`config.mk`:
```
export PLATFORM = ihp-sg13g2
export DESIGN_NAME = gpio_uart_expander_flat
export DESIGN_NICKNAME = d
export VERILOG_FILES = /design/src/rtl/gpio_uart_expander_if.sv /design/src/rtl/gpio_uart_expander.sv /design/src/flat_wrapper.sv
export SDC_FILE = /design/constraint.sdc
export NUM_CORES = 1
export LEC_CHECK = 0
export BUFFER_PORTS_ARGS = -buffer_cell sg13g2_buf_2
export CAP_MARGIN = 20
export CORE_MARGIN = 20
export CORE_UTILIZATION = 62
export DETAILED_ROUTE_END_ITERATION = 16
export PLACE_DENSITY = 0.87
export SKIP_LAST_GASP = 1
export SLEW_MARGIN = 20
export SYNTH_ARGS = -nofsm -noshare
export SYNTH_HDL_FRONTEND = slang
export SYNTH_SLANG_ARGS = --single-unit
```
`constraint.sdc`:
```
create_clock -name clk_i -period 3.5 [get_ports clk_i]
set_clock_uncertainty 0.1 [all_clocks]
set_input_delay 1.05 -clock clk_i [delete_from_list [all_inputs] [get_ports clk_i]]
set_output_delay 1.05 -clock clk_i [all_outputs]
set_load 0.005 [all_outputs]
```
`src/rtl/gpio_uart_expander_if.sv`:
```
// ---------------------------------------------------------------------------
// gpio_uart_expander_if
//   Pad bundle between the GPIO wrapper and the UART GPIO expander core.
//
//   io_in  [35:0] : pad input values (wrapper -> core)
//   io_out [35:0] : pad output values (core -> wrapper)
//   io_oeb [35:0] : pad output-enable, active-low, 1 = input/hi-Z (core -> wrapper)
//
//   master : wrapper / testbench side
//   slave  : expander core side
// ---------------------------------------------------------------------------
interface gpio_uart_expander_if;
    logic [35:0] io_in;
    logic [35:0] io_out;
    logic [35:0] io_oeb;

    modport master (output io_in, input io_out, input io_oeb);
    modport slave  (input io_in, output io_out, output io_oeb);
endinterface

```
`src/rtl/gpio_uart_expander.sv`:
```
// ---------------------------------------------------------------------------
// gpio_uart_expander
//   UART-controlled GPIO expander. A host sends one-byte commands on pad 0
//   (RX); the core drives, releases or reads back pads 35..2. Read responses
//   go out as UART frames on pad 1 (TX).
//
//   Command byte: [7:6] op, [5:0] pin index (valid 2..35)
//     00 drive low, 01 drive high, 10 release (output value kept),
//     11 read -> replies '0'/'1', or '?' for an invalid index.
//
//   Ports:
//     clk_i : core clock
//     rst_n : synchronous active-low reset
//     pads  : gpio_uart_expander_if.slave (io_in, io_out, io_oeb)
//
//   Parameter CLK_DIV : clock cycles per UART bit (>= 4).
//   Optional macro GPIO_EXP_ACK_EN : write commands reply '.' when accepted
//   and '?' when rejected; without it, writes produce no TX traffic.
// ---------------------------------------------------------------------------
module gpio_uart_expander #(
    parameter int CLK_DIV = 104
) (
    input  logic                clk_i,
    input  logic                rst_n,
    gpio_uart_expander_if.slave pads
);

    localparam int CW = $clog2(CLK_DIV) + 1;

    typedef enum logic [2:0] {RX_IDLE, RX_START, RX_DATA, RX_STOP, RX_BREAK} rx_state_t;
    typedef enum logic [1:0] {TX_IDLE, TX_START, TX_DATA, TX_STOP} tx_state_t;

    // Response for a decoded command: {load, byte}.
    function automatic logic [8:0] resp_fn(input logic [1:0] op, input logic idx_ok,
                                           input logic pin);
        logic [8:0] r;
        r = 9'h000;
        if (op == 2'b11) begin
            r = idx_ok ? {1'b1, 7'b0011000, pin} : {1'b1, 8'h3F};
        end else begin
`ifdef GPIO_EXP_ACK_EN
            r = idx_ok ? {1'b1, 8'h2E} : {1'b1, 8'h3F};
`else
            r = 9'h000;
`endif
        end
        return r;
    endfunction

    // ---- stage p0/p1: two-flop input synchronizer ----
    logic [35:0] sync_p0, sync_p1;
    logic        rx_line, rx_prev;

    always_ff @(posedge clk_i) begin
        sync_p0 <= pads.io_in;
        sync_p1 <= sync_p0;
    end

    assign rx_line = sync_p1[0];

    // rx_prev resets low so a line that is low after reset cannot fake a start edge.
    always_ff @(posedge clk_i) begin
        if (!rst_n) rx_prev <= 1'b0;
        else        rx_prev <= rx_line;
    end

    // ---- RX frame decoder ----
    rx_state_t       rx_state, rx_state_nxt;
    logic [CW-1:0]   rx_cnt, rx_cnt_nxt;
    logic [2:0]      rx_bit, rx_bit_nxt;
    logic [7:0]      rx_shift, rx_shift_nxt;
    logic            rx_vld;

    always_ff @(posedge clk_i) begin
        if (!rst_n) begin
            rx_state <= RX_IDLE;
            rx_cnt   <= '0;
            rx_bit   <= '0;
        end else begin
            rx_state <= rx_state_nxt;
            rx_cnt   <= rx_cnt_nxt;
            rx_bit   <= rx_bit_nxt;
        end
    end

    always_ff @(posedge clk_i) rx_shift <= rx_shift_nxt;

    always_comb begin
        rx_state_nxt = rx_state;
        rx_cnt_nxt   = rx_cnt;
        rx_bit_nxt   = rx_bit;
        rx_shift_nxt = rx_shift;
        rx_vld       = 1'b0;
        case (rx_state)
            RX_IDLE: begin
                if (rx_prev && !rx_line) begin
                    rx_state_nxt = RX_START;
                    rx_cnt_nxt   = CW'(CLK_DIV / 2);
                end
            end
            RX_START: begin
                if (rx_cnt != '0) begin
                    rx_cnt_nxt = rx_cnt - CW'(1);
                end else if (rx_line) begin
                    rx_state_nxt = RX_IDLE;           // start bit did not hold: glitch
                end else begin
                    rx_state_nxt = RX_DATA;
                    rx_cnt_nxt   = CW'(CLK_DIV - 1);
                    rx_bit_nxt   = '0;
                end
            end
            RX_DATA: begin
                if (rx_cnt != '0) begin
                    rx_cnt_nxt = rx_cnt - CW'(1);
                end else begin
                    rx_shift_nxt = {rx_line, rx_shift[7:1]};
                    rx_cnt_nxt   = CW'(CLK_DIV - 1);
                    if (rx_bit == 3'd7) rx_state_nxt = RX_STOP;
                    else                rx_bit_nxt   = rx_bit + 3'd1;
                end
            end
            RX_STOP: begin
                if (rx_cnt != '0) begin
                    rx_cnt_nxt = rx_cnt - CW'(1);
                end else if (rx_line) begin
                    rx_vld       = 1'b1;
                    rx_state_nxt = RX_IDLE;
                end else begin
                    rx_state_nxt = RX_BREAK;          // framing error: drop byte
                end
            end
            RX_BREAK: begin
                if (rx_line) rx_state_nxt = RX_IDLE;
            end
            default: rx_state_nxt = RX_IDLE;
        endcase
    end

    // ---- command execute: pin registers and response buffer load ----
    logic [1:0]  op;
    logic [5:0]  idx;
    logic        idx_ok;
    logic        pin_val;
    logic [8:0]  resp;
    logic        resp_load;
    logic [35:2] out_r, oeb_r;

    assign op        = rx_shift[7:6];
    assign idx       = rx_shift[5:0];
    assign idx_ok    = (idx >= 6'd2) && (idx <= 6'd35);
    assign pin_val   = idx_ok ? sync_p1[idx] : 1'b0;
    assign resp      = resp_fn(op, idx_ok, pin_val);
    assign resp_load = rx_vld && resp[8];

    always_ff @(posedge clk_i) begin
        if (!rst_n) begin
            out_r <= '0;
            oeb_r <= '1;
        end else if (rx_vld && idx_ok) begin
            case (op)
                2'b00: begin out_r[idx] <= 1'b0; oeb_r[idx] <= 1'b0; end
                2'b01: begin out_r[idx] <= 1'b1; oeb_r[idx] <= 1'b0; end
                2'b10: oeb_r[idx] <= 1'b1;
                default: ;
            endcase
        end
    end

    // ---- TX serializer ----
    tx_state_t     tx_state, tx_state_nxt;
    logic [CW-1:0] tx_cnt, tx_cnt_nxt;
    logic [2:0]    tx_bit, tx_bit_nxt;
    logic [7:0]    tx_shift, tx_shift_nxt;
    logic          tx_take;
    logic          buf_full;
    logic [7:0]    buf_data;
    logic          tx_line;

    always_ff @(posedge clk_i) begin
        if (!rst_n) begin
            tx_state <= TX_IDLE;
            tx_cnt   <= '0;
            tx_bit   <= '0;
            buf_full <= 1'b0;
        end else begin
            tx_state <= tx_state_nxt;
            tx_cnt   <= tx_cnt_nxt;
            tx_bit   <= tx_bit_nxt;
            // A load wins over the take, so a response arriving as the
            // previous one is consumed is kept rather than lost.
            buf_full <= resp_load ? 1'b1 : (tx_take ? 1'b0 : buf_full);
        end
    end

    always_ff @(posedge clk_i) begin
        tx_shift <= tx_shift_nxt;
        if (resp_load) buf_data <= resp[7:0];
    end

    always_comb begin
        tx_state_nxt = tx_state;
        tx_cnt_nxt   = tx_cnt;
        tx_bit_nxt   = tx_bit;
        tx_shift_nxt = tx_shift;
        tx_take      = 1'b0;
        case (tx_state)
            TX_IDLE: begin
                if (buf_full) begin
                    tx_state_nxt = TX_START;
                    tx_cnt_nxt   = CW'(CLK_DIV - 1);
                    tx_shift_nxt = buf_data;
                    tx_take      = 1'b1;
                end
            end
            TX_START: begin
                if (tx_cnt != '0) begin
                    tx_cnt_nxt = tx_cnt - CW'(1);
                end else begin
                    tx_state_nxt = TX_DATA;
                    tx_cnt_nxt   = CW'(CLK_DIV - 1);
                    tx_bit_nxt   = '0;
                end
            end
            TX_DATA: begin
                if (tx_cnt != '0) begin
                    tx_cnt_nxt = tx_cnt - CW'(1);
                end else begin
                    tx_cnt_nxt   = CW'(CLK_DIV - 1);
                    tx_shift_nxt = {1'b0, tx_shift[7:1]};
                    if (tx_bit == 3'd7) tx_state_nxt = TX_STOP;
                    else                tx_bit_nxt   = tx_bit + 3'd1;
                end
            end
            TX_STOP: begin
                if (tx_cnt != '0) tx_cnt_nxt   = tx_cnt - CW'(1);
                else              tx_state_nxt = TX_IDLE;
            end
            default: tx_state_nxt = TX_IDLE;
        endcase
    end

    always_comb begin
        tx_line = 1'b1;
        if (tx_state == TX_START)     tx_line = 1'b0;
        else if (tx_state == TX_DATA) tx_line = tx_shift[0];
    end

    // ---- pad outputs: pad 0 is a fixed input, pad 1 a fixed output ----
    assign pads.io_out = {out_r, tx_line, 1'b0};
    assign pads.io_oeb = {oeb_r, 2'b01};

endmodule

```
`src/flat_wrapper.sv`:
```
// flat-port wrapper written by rule: the top's interface ports become plain ports
module gpio_uart_expander_flat 
#(
    parameter int CLK_DIV = 104
)
  (clk_i, rst_n, pads_io_in, pads_io_out, pads_io_oeb);
  gpio_uart_expander_if pads_i ();
  input  logic clk_i;
  input  logic rst_n;
  input wire logic [$bits(pads_i.io_in)-1:0] pads_io_in;
  output wire logic [$bits(pads_i.io_out)-1:0] pads_io_out;
  output wire logic [$bits(pads_i.io_oeb)-1:0] pads_io_oeb;
  assign pads_i.io_in = pads_io_in;
  assign pads_io_out = pads_i.io_out;
  assign pads_io_oeb = pads_i.io_oeb;
  gpio_uart_expander #(.CLK_DIV(CLK_DIV)) u_core (.clk_i(clk_i), .rst_n(rst_n), .pads(pads_i));
endmodule
```
; ---- After elaboration in Yosys (flattened, before gate mapping)
; Cells that the tools add are included.
; Widths: inputs -> output; s select.
[op_classes]
n_addsub = 4
n_lt_le_gt_ge = 4
n_eq_ne = 29
muxes = 54
bitwise_logic = 6
n_reduce_logical = 30
[ops]
columns = op, count
row1 = $pmux 34 s2, 2
row2 = $mux 8, 10
row3 = $and 34x34->34, 2
row4 = $or 34x34->34, 2
row5 = $mux 3, 14
row6 = $not 34->34, 1
row7 = $pmux 8 s4, 1
row8 = $pmux 8 s3, 1
row9 = $ne 2x2->1 const B, 9
row10 = $pmux 8 s2, 1
row11 = $reduce_bool 8->1, 2
row12 = $sub 8x1->8 const B, 2
row13 = $pmux 3 s5, 1
row14 = $ne 2x1->1 const B, 7
row15 = $mux 2, 6
row16 = $pmux 3 s2, 2
row17 = $reduce_bool 2->1, 6
row18 = $mux 1, 11
row19 = $reduce_and 5->1, 2
row20 = $eq 3x3->1 const B, 3
row21 = $mux 9, 1
row22 = $eq 2x2->1 const B, 4
row23 = $pmux 2 s4, 1
row24 = $reduce_and 2->1, 4
row25 = other kinds (22), 32
[totals]
reg_bits = 193
inputBits = 38
output_inout_bits = 72
elab_cells = 142

; ---- Longest topological paths before layout
; Gate-level depths: netlist of run 1.
[depth]
ltp_word = 7
mapped_depth = 10
depth_no_buf = 6

; ---- Worst setup path before layout of run 1
; OpenSTA, ideal clock, no wires.
[synth_path]
path_kind = reg-to-output
startpoint = register u_core.tx_state[1]
endpoint = output pads_io_out[1]
t_arrival_ps = 733
required_ps = 2350
slack_ps = 1617
stages_incl_launch_ff = 6
n_path_buf = 2
cell_sequence = dfrbpq_1 -> buf_1 -> nand2_1 -> nor2_1 -> a21oi_1 -> buf_1
[synth_via]
elab_chain_cells = 3
elab_cells_between_ends = 4
cone_classes = eq/ne (2) / mux (2)
[synth_lines]
columns = item, line_no
row1 = "start, declared", gpio_uart_expander.sv:170  ; tx_state_t tx_state, tx_state_nxt;
row2 = "start signal, assigned", gpio_uart_expander.sv:186  ; tx_state <= tx_state_nxt;
row3 = $eq 2x2->1, gpio_uart_expander.sv:245  ; else if (tx_state == TX_DATA) tx_line = tx_shift[0];
row4 = $mux 1, gpio_uart_expander.sv:245
row5 = $mux 1 *, gpio_uart_expander.sv:244  ; if (tx_state == TX_START) tx_line = 1'b0;
row6 = "end, declared", flat_wrapper.sv:11  ; output wire logic [$bits(pads_i.io_out)-1:0] pads_io_out;
; Mark *: on every way between the ends. The rest lies on a longest branch, timed or not.

; ---- Worst setup path after layout of run 1
[layout_path]
startpoint = register u_core.tx_state[0]
endpoint = output pads_io_out[1]
; Same word-level chain as after synthesis.

==> impl_results.md, run 1 <==
* DP HPWL at 19400 µm
* Non-filler cells, final at between 1k and 1.5k
* Initial cell density of the core at roughly 63%
* GRT Total Usage at under 10%
* PD cells at 268 nW/µm²
* Count leader, synth: dfrbpq_1
* Total congestion overflow at 0
* Vias/cell at 5.53
* Cells after DPL at around 1.1k
* Root Buffer Master: buf_8
* Area grow syn2layout at 22.9%
* Compound-gate portion of the synthesized area at between 9 and 10%
* Core Footprint at 24400 µm²
* Final ANT Viol Nets at 0
* Max-fanout violation count at 1
* Metal3 routed WL at 11000 µm
* Vias in the first global route at 6514
* Syn avg cell area at between 15 and 20 µm²
* Drt drc at 0
* Setup crit start kind: register
* Flop pwr share at 57.0%
* Wire length per cell at 22.8 µm
* CTS tree: done
* RSZ-0062 raised after global routing: no
* Tap cells at 0
* Synthesized area at between 15000 and 20000 µm²
* Commonest cells in the netlist: dfrbpq_1, nand2_1, o21ai_1, nand3_1, a21oi_1
* First-pass GRT wire length at 41800 µm
* NumNets Final at 1199
* Setup TNS at 0 ps
* Die Ht at 198 µm
* Metal2 wire length at ~15000 µm
* Die X at 198 µm
* Multiplexer share of the synthesized area at 5.19%
* Setup CP Type: register to primary output
* Status: complete, but fails checks
* Largest net degree at the start of global routing at 17
* Max-cap violations at 0
* Lkg Pwr at 0.472 µW
* Setup crit end kind: primary output
* Max Fclk at 425 MHz
* Yosys top cell area share at 59.0%
* Sw Share at 15.5%
* Pre-antenna DRT Iters at 5
* Xor and xnor area share after synthesis at 0.0940%
* Sink Count at 186
* Pwr Total at 5090 µW
* Clock latency on the worst-skew pair at 370 ps
* Synth area leader: dfrbpq_1
* R2R Setup Slk at 1330 ps
* Crit path required time at around 2400 ps
* Worst-Margin Slew at 420 ps
* Hold crit path type: register to register
* Metal4 WL at 984 µm
* Worst vdd ir at ~3500 µV
* TritonCTS buffer count at 49
* Area share of and/or/nand/nor cells after synthesis at between 10% and 20%
* Comb pwr share at 3.8%
* Post-Synthesis Cells at between 800 and 900
* Largest family of logic cells by synthesized area: simple AND/OR/NAND/NOR gates
* Wirelength, routed at roughly 27000 µm
* Power Internal at 4300 µW
* Post-synthesis register bit count at about 190
* 1st-iter DRT viols at 392
* FP Rows at 41
* Final Setup Violations at 0
* Post-CTS Setup Inserts at 0
* Deepest level of the CTS H-tree at 5
* Clock share of power at 39.3%
* Util after Layout at 77.8%
* Via count at 6438
* I/O pin cnt at between 100 and 150
* Worst hold stages at 0
* Slew Limit Fails at 0
* Distinct cells, synth at 36
* Port bufs at about 110
* Final Wtd Congestion at roughly 0.53
* YS warnings at 1
* CTS hold repair buffers at 0
* WP data arrival at 1200 ps
* Initial antenna violation count at 0
* CTS clk-pin slew, worst paths at 30 ps
* Share of cells above drive strength 1 at 15.5%
* Sw Pwr at 788 µW
* Worst Path Max Fanout at 8
* DIE AREA at 39100 µm²
* Top post-synthesis cells by area: dfrbpq_1, mux2_1, nand2_1
* CTS Buffer Depth at 3
* Violated checks: max-fanout violations
* N_diodes at 0
* Reg2reg path depth at 9
* Hold Vio Cnt, Final at 0
* Sequential element share of the synthesized area at slightly below 60%
* Tmin final at 2350 ps
* Post-CTS resize count at 0
* Rel. slew slack at 83.3%
* Primary FF master, synth: dfrbpq_1
* Fin crit share at between 60% and 70%
-- final timing paths --
kind / from / end
setup reg to reg: u_core.rx_cnt[0]$_SDFFE_PN0P_ / u_core.out_r[23]$_SDFFE_PN0P_
hold reg to reg: u_core.sync_p0[18]$_DFF_P_ / u_core.sync_p1[18]$_DFF_P_
hold / removal: u_core.sync_p0[18]$_DFF_P_ / u_core.sync_p1[18]$_DFF_P_
setup / recovery: u_core.tx_state[0]$_SDFFE_PN0P_ / pads_io_out[1]
-- layout by cell type, fill, tap and decap left out, types with 16 or more instances in the layout --
master and n:
tiehi 187, dfrbpq_1 186, buf_2 106, nand2_1 83
o21ai_1 66, nand3_1 63, a21oi_1 62, buf_1 59
inv_1 42, nor2_1 42, mux2_1 40, buf_8 33
and2_1 32, nor2b_1 26, nand2b_1 25, buf_16 16
-- layer usage --
metal / vias up / global-route usage, % / share of wire (%)
Metal1: 3425 / - / -
Metal2: 2829 / 24.2 / 55
Metal3: 182 / 13.3 / 41
Metal4: 2 / 0.0913 / 3.7
Metal5: - / 0 / 0.12
-- through the flow --
step | cell area [µm²] | hold WS [ps] | setup WS [ps]
2_1_floorplan | 16800 | 83.6 | 1620
3_3_place_gp | 17400 | 84.2 | 1340
3_5_place_dp | 17400 | 84.2 | 1300
4_1_cts | 19000 | 83.5 | 1140
5_1_grt | 19000 | 82.2 | 1030
6_report | 19000 | 83.5 | 1150
-- state kept, by name (all words and copies together) (netlist names) --
register and cells:
u_core.sync_p0 36, u_core.sync_p1 36, u_core.oeb_r 34, u_core.out_r 34, u_core.rx_cnt 8, u_core.rx_shift 8
u_core.tx_cnt 8, u_core.tx_shift 6, u_core.buf_data 3, u_core.rx_bit 3, u_core.rx_state 3, u_core.tx_bit 3
u_core.tx_state 2, u_core.buf_full 1, u_core.rx_prev 1
-- cell families (layout without fill, tap and decap cells) --
logic type	count (synthesis)	after routing
AOI/OAI and AO/OA	154	154
xor gates and xnor gates	1	1
buffers and inverters	100	256
DFF	186	186
muxes	42	42
other	2	189
and+or+nand+nor	337	337
-- power by group through the flow --
stage          combinational [µW]  sequential [µW]  clock, µW
6_report                      192             2900       2000
5_1_grt                       215             2900       2110
4_1_cts                       185             2900       2020
3_5_place_dp                  182             2920          0
3_3_place_gp                  177             2920          0
2_1_floorplan                 158             2910          0
-- worst max-delay path: stages, from the launching register on --
cell and delay, ps:
dfrbpq_1 220, inv_1 140, nand2_1 240, nor2_1 100
a21oi_1 50, buf_2 90
-- layout make-up --
class / count / area [µm²]
Clock buffer: 49 / 1500
Clock inverter: 6 / 32.7
Fill cell: 957 / 5420
Inverter: 36 / 196
Multi-Input combinational cell: 534 / 5370
Sequential cell: 186 / 9110
Tie cell: 189 / 1370
Timing Repair Buffer: 165 / 1390
No activity file was read; power rests on OpenSTA's default activity.
==> run 2, diff against run 1 <==
--- a/config.mk
+++ b/config.mk
@@ -8,9 +8,9 @@
 export BUFFER_PORTS_ARGS = -buffer_cell sg13g2_buf_2
 export CAP_MARGIN = 20
 export CORE_MARGIN = 20
-export CORE_UTILIZATION = 62
+export CORE_UTILIZATION = 58
 export DETAILED_ROUTE_END_ITERATION = 16
-export PLACE_DENSITY = 0.87
+export PLACE_DENSITY = 0.82
 export SKIP_LAST_GASP = 1
 export SLEW_MARGIN = 20
 export SYNTH_ARGS = -nofsm -noshare
==> constraint.sdc (replaced) <==
create_clock -name clk_i -period 2.2 [get_ports clk_i]
set_clock_uncertainty 0.1 [all_clocks]
set_input_delay 0.66 -clock clk_i [delete_from_list [all_inputs] [get_ports clk_i]]
set_output_delay 0.66 -clock clk_i [all_outputs]
set_load 0.005 [all_outputs]
==> impl_results.md, run 2 (synthesized netlist as in run 1, its figures left out) <==
* Largest net degree at the start of global routing at 17 (unchanged)
* Worst Setup SP: u_core.tx_state[0]$_SDFFE_PN0P_
* Initial cell density of the core at 59.8% (-3.5 points)
* NumNets Final at 1200 (+0.083%)
* DIE AREA at 41300 µm² (+5.5%)
* Tap cells at 0 (unchanged)
* Die Ht at 203 µm (+2.7%)
* Critical R2R Launch: u_core.rx_shift[2]$_DFFE_PP_
* Lkg Pwr at 0.549 µW (+16%)
* Max Fclk at 509 MHz
* CTS Buffer Depth at 3 (unchanged)
* DP HPWL at 19200 µm (-1.1%)
* Vias in the first global route at 6282 (-3.6%)
* Core Footprint at 25800 µm² (+5.9%)
* Sink Count at 186 (unchanged)
* N_diodes at 0 (unchanged)
* Hold Vio Cnt, Final at 0 (unchanged)
* Setup CP Type: register to primary output
* Via count at 6246 (-3.0%)
* Worst vdd ir at 10500 µV (+200%)
* CP max stage cell: nand2_1
* GRT Total Usage at 8.37% (-0.70 points)
* FP Rows at 42 (+2.4%)
* Root Buffer Master: buf_8
* WP data arrival at 1200 ps (about the same)
* CTS hold repair buffers at 0 (unchanged)
* Initial antenna violation count at 0 (unchanged)
* Rel. slew slack at 81.4% (-1.8 points)
* First-pass GRT wire length at 40800 µm (-2.5%)
* Area grow syn2layout at 23.0% (about the same)
* Crit path required time at 1440 ps (-910 ps)
* CTS tree: done
* Filler instances at 1127 (+18%)
* Vias/cell at 5.36 (-3.1%)
* Wire length per cell at 22.1 µm (-3.0%)
* 1st-iter DRT viols at 255 (-35%)
* TritonCTS buffer count at 49 (unchanged)
* Commonest non-fill, non-tap cell in the layout: tiehi
* Crit-path cells: inv_1 > nand2_1 > nor2_1 > a21oi_1 > buf_2
* Worst Path Max Fanout at 8 (unchanged)
* Drt drc at 0 (unchanged)
* Final Wtd Congestion at 0.530 (+0.78%)
* Max-cap violations at 0 (unchanged)
* Wirelength, routed at 25800 µm (-2.9%)
* Util after Layout at 73.5% (-4.3 points)
* PD cells at 427 nW/µm² (+59%)
* Final Setup Violations at 0 (unchanged)
* Max-fanout violation count at 1 (unchanged)
* Setup crit end kind: primary output
* Setup crit start kind: register
* Post-CTS Setup Inserts at 0 (unchanged)
* Tmin final at 1960 ps
* Slew Limit Fails at 0 (unchanged)
* Clock latency on the worst-skew pair at 370 ps (about the same)
* Hold crit path type: register to register
* Port bufs at 106 (unchanged)
* CTS clk-pin slew, worst paths at 30 ps (about the same)
* Hold_sp: u_core.sync_p0[23]$_DFF_P_
* Biggest regs: u_core.sync_p0 (36), u_core.sync_p1 (36)
* Die X at 203 µm (+2.7%)
* Worst-Margin Slew at 466 ps (+46.0 ps)
* Total congestion overflow at 0 (unchanged)
* Deepest level of the CTS H-tree at 5 (unchanged)
* Status: complete, but fails checks
* Most frequent cells in the layout: tiehi, dfrbpq_1, buf_2, nand2_1, o21ai_1
* Post-CTS resize count at 0 (unchanged)
* RSZ-0062 raised after global routing: no
* Setup TNS at 0 ps (unchanged)
* Slowest stage delay, CP at 240 ps (about the same)
* Final ANT Viol Nets at 0 (unchanged)
* Share of cells above drive strength 1 at 15.6% (+0.16 points)
* Pre-antenna DRT Iters at 4 (-1)
* I/O pin cnt at 110 (unchanged)
* Violated checks: max-fanout violations
* Fin crit share at 89.3%
[run 2: cell count changes in the layout (fill, tap and decap cells not counted)]
cell,previous run,this run
buf_1,59,58
buf_2,106,108
[run 2: area by class of cell]
class | instances | area (µm²) | share of cell area [%]
sequential | 186 | 9110 | 48.0
timing repair buffer | 166 | 1400 | 7.38
clock buffer | 49 | 1500 | 7.92
tie | 189 | 1370 | 7.22
inverter | 36 | 196 | 1.03
multi-input combinational | 534 | 5370 | 28.3
clock inverter | 6 | 32.7 | 0.172
[run 2: layer usage]
metal / routed length (µm) / track usage (%) / vias to the layer above
Metal5: 0 / 0 / -
Metal4: 802 / 0.127 / 2
Metal3: 10600 / 12.6 / 136
Metal2: 14400 / 21.8 / 2679
Metal1: - / - / 3429
[run 2: worst paths after layout]
path / endpoint / slack [ps] / cells after the start
max: pads_io_out[1] / 240 / 5
min: u_core.sync_p1[23]$_DFF_P_ / 90 / 0
max reg2reg: u_core.out_r[17]$_SDFFE_PN0P_ / 370 / 7
min reg2reg: u_core.sync_p1[23]$_DFF_P_ / 90 / 0
[run 2: per-stage QoR]
step	total power, µW	cell area (µm²)	setup WS [ps]	std cells	hold WS (ps)
after floorplan	4880	16800	707	1009	83.6
after global placement	4920	17500	442	1111	84.9
after detailed placement	4940	17500	370	1111	84.2
after CTS	8140	19000	196	1166	68.6
after global routing	8340	19000	93.6	1166	89.5
final	8110	19000	236	1166	90.4
[run 2: power breakdown]
part,internal [µW],switching [µW]
clock network,2160,1030
registers,4570,40.7
logic,104,199
total,6840,1270
[run 2: worst max-delay path: cells and delay by family, from the launching register on]
family | cells | cell delay, ps
AO/OA/AOI/OAI | 1 | 50
flip-flops | 1 | 220
buffers and inverters | 2 | 220
AND/OR/NAND/NOR | 2 | 340
==> run 3, diff against run 2 <==
--- a/config.mk
+++ b/config.mk
@@ -10,6 +10,7 @@
 export CORE_MARGIN = 20
 export CORE_UTILIZATION = 58
 export DETAILED_ROUTE_END_ITERATION = 16
+export GPL_TIMING_DRIVEN = 0
 export PLACE_DENSITY = 0.82
 export SKIP_LAST_GASP = 1
 export SLEW_MARGIN = 20
==> impl_results.md, run 3 (synthesized netlist as in run 1, its figures left out) <==
* Status: complete, but fails checks
* Violated checks: max-fanout violations
* Port bufs at 105 (-0.94%)
* CP endpoint: u_core.out_r[30]$_SDFFE_PN0P_
* Pre-antenna DRT Iters at 5 (+1)
* Reg2reg path depth at 13 (+6)
* Initial antenna violation count at 0 (unchanged)
* I/O pin cnt at 110 (unchanged)
* Tmin final at 2080 ps (+114 ps)
* Biggest regs: u_core.sync_p0 (36), u_core.sync_p1 (36)
* Initial cell density of the core at 59.8% (unchanged)
* Filler instances at 1056 (-6.3%)
* Area grow syn2layout at 27.4%
* Deepest level of the CTS H-tree at 5 (unchanged)
* RSZ-0062 raised after global routing: no
* Share of cells above drive strength 1 at 18.0% (+2.4 points)
* CTS hold repair buffers at 0 (unchanged)
* Critical R2R Launch: u_core.rx_shift[3]$_DFFE_PP_
* Cell family with most CP delay: buffers and inverters
* Die Ht at 203 µm (unchanged)
* Multi-input logic area at 5380 µm² (+0.20%)
* Lkg Pwr at 0.529 µW (-3.5%)
* Core Footprint at 25800 µm² (unchanged)
* GRT Total Usage at 9.23% (+0.86 points)
* Max Fclk at 481 MHz (-5.5%)
* Crit Reg-Reg Endpoint: u_core.out_r[30]$_SDFFE_PN0P_
* FP Rows at 42 (unchanged)
* Setup crit end kind: register
* Setup CP Type: register to register
* Most frequent cells in the layout: tiehi, dfrbpq_1, buf_2, nand2_1, buf_1
* Worst Path Max Fanout at 8 (unchanged)
* Slowest stage delay, CP at 230 ps (about the same)
* DP HPWL at 21600 µm (+13%)
* CTS tree: done
* Final Setup Violations at 0 (unchanged)
* First-pass GRT wire length at 44300 µm (+8.7%)
* Die X at 203 µm (unchanged)
* TritonCTS buffer count at 49 (unchanged)
* Worst Setup SP: u_core.rx_shift[3]$_DFFE_PP_
* CTS clk-pin slew, worst paths at 30 ps (about the same)
* Setup crit start kind: register
* CP max stage cell: mux2_1
* CTS Buffer Depth at 3 (unchanged)
* Root Buffer Master: buf_8
* WP data arrival at 2210 ps (+1010 ps)
* Worst Path Buf+Inv at 8 (+6)
* PD cells at 415 nW/µm² (-2.9%)
* Vias/cell at 5.41 (+0.96%)
* Commonest non-fill, non-tap cell in the layout: tiehi
* Sink Count at 186 (unchanged)
* Largest net degree at the start of global routing at 17 (unchanged)
* Worst vdd ir at 9990 µV (-4.8%)
* Wirelength, routed at 28700 µm (+11%)
* Drt drc at 0 (unchanged)
* Register area at 9110 µm² (unchanged)
* Post-route setup slack at 122 ps (-114 ps)
* Final Wtd Congestion at 0.530 (unchanged)
* 1st-iter DRT viols at 342 (+34%)
* Vias in the first global route at 6550 (+4.3%)
* Most used cell, CP: buf_2
* Hold Vio Cnt, Final at 0 (unchanged)
* Slew Limit Fails at 0 (unchanged)
* NumNets Final at 1252 (+4.3%)
* Max-fanout violation count at 1 (unchanged)
* Clock latency on the worst-skew pair at 370 ps (about the same)
* Crit-path cells: buf_2 > buf_2 > nor3_2 > mux2_1 > nor4_2 > buf_8 > buf_2 > buf_16 > buf_2 > buf_8 > buf_2 > nand3_1 > a21oi_1
* Fin crit share at 94.5% (+5.2 points)
* Non-filler cells, final at 1218 (+4.5%)
* Via count at 6587 (+5.5%)
* Wire length per cell at 23.6 µm (+6.5%)
* N_diodes at 0 (unchanged)
* Crit. path cell count at 13 (+8)
* Worst-Margin Slew at 374 ps (-91.6 ps)
* Hold crit path type: register to register
* Placement Setup Slack at -224 ps (-593 ps)
* Total congestion overflow at 0 (unchanged)
* Final ANT Viol Nets at 0 (unchanged)
* Hold_sp: u_core.sync_p0[20]$_DFF_P_
* Tap cells at 0 (unchanged)
* Crit path required time at 2340 ps (+900 ps)
* Max-cap violations at 0 (unchanged)
* Cells after DPL at 1159 (+4.3%)
* Rel. slew slack at 85.1% (+3.7 points)
* DIE AREA at 41300 µm² (unchanged)
* R2R Setup Slk at 120 ps (-250 ps)
run 3: how the worst min path moves through the flow:
stage,end,slack (ps),cells past startpoint
CTS,u_core.sync_p1[7]$_DFF_P_,90,0
finish,u_core.sync_p1[20]$_DFF_P_,90,0
global placement,u_core.sync_p1[24]$_DFF_P_,80,0
floorplan,u_core.sync_p1[0]$_DFF_P_,80,0
global route,u_core.sync_p1[32]$_DFF_P_,90,0
detailed placement,u_core.sync_p1[15]$_DFF_P_,80,0
run 3: metrics by stage:
| step | util [%] | power (µW) | TNS, ps | hold slack (ps) | instance area [µm²] |
|---|---|---|---|---|---|
| floorplan | - | 4880 | 0 | 83.6 | 16800 |
| global placement | 68.7 | 4950 | 0 | 84.4 | 17800 |
| detailed placement | 70.0 | 4980 | -1740 | 84.2 | 18100 |
| CTS | 76.0 | 8180 | 0 | 91.4 | 19600 |
| global route | 76.1 | 8370 | 0 | 93.3 | 19700 |
| finish | 76.1 | 8150 | 0 | 90.6 | 19700 |
run 3: final cells by class:
class | count | share of cell area, %
tie cells | 189 | 6.97
multi-input cells | 534 | 27.4
clock inverters | 6 | 0.166
clock buffers | 49 | 7.65
inverters | 36 | 0.996
repair buffers | 154 | 6.71
plain buffers | 64 | 3.80
flip-flops and latches | 186 | 46.3
run 3: what timing repair did:
item,4_1_cts,5_1_grt
gates cloned,0,0
gates resized for setup,4,4
endpoints found under the setup margin,11,9
endpoints found under the hold margin,0,0
pin swaps,0,1
setup buffers,0,4
run 3: routing by layer:
layer	up-vias	global-route usage [%]	wire (µm)
Metal4	0	0.510	1380
Metal2	2871	23.6	15100
Metal5	-	0	0
Metal3	179	14.0	12200
Metal1	3537	-	-
run 3: where the power goes:
part	switching, µW	internal (µW)	total [µW]
registers	26.9	4570	4600
clock network	1020	2160	3180
logic	231	140	371
run 3: worst reg2reg max path: stages (launching register included):
cell      delay, ps
dfrbpq_1        160
buf_2            70
buf_2           110
nor3_2          140
mux2_1          230
nor4_2          180
buf_8           130
buf_2           150
buf_16          110
buf_2           140
buf_8           110
buf_2           120
nand3_1         100
a21oi_1         100
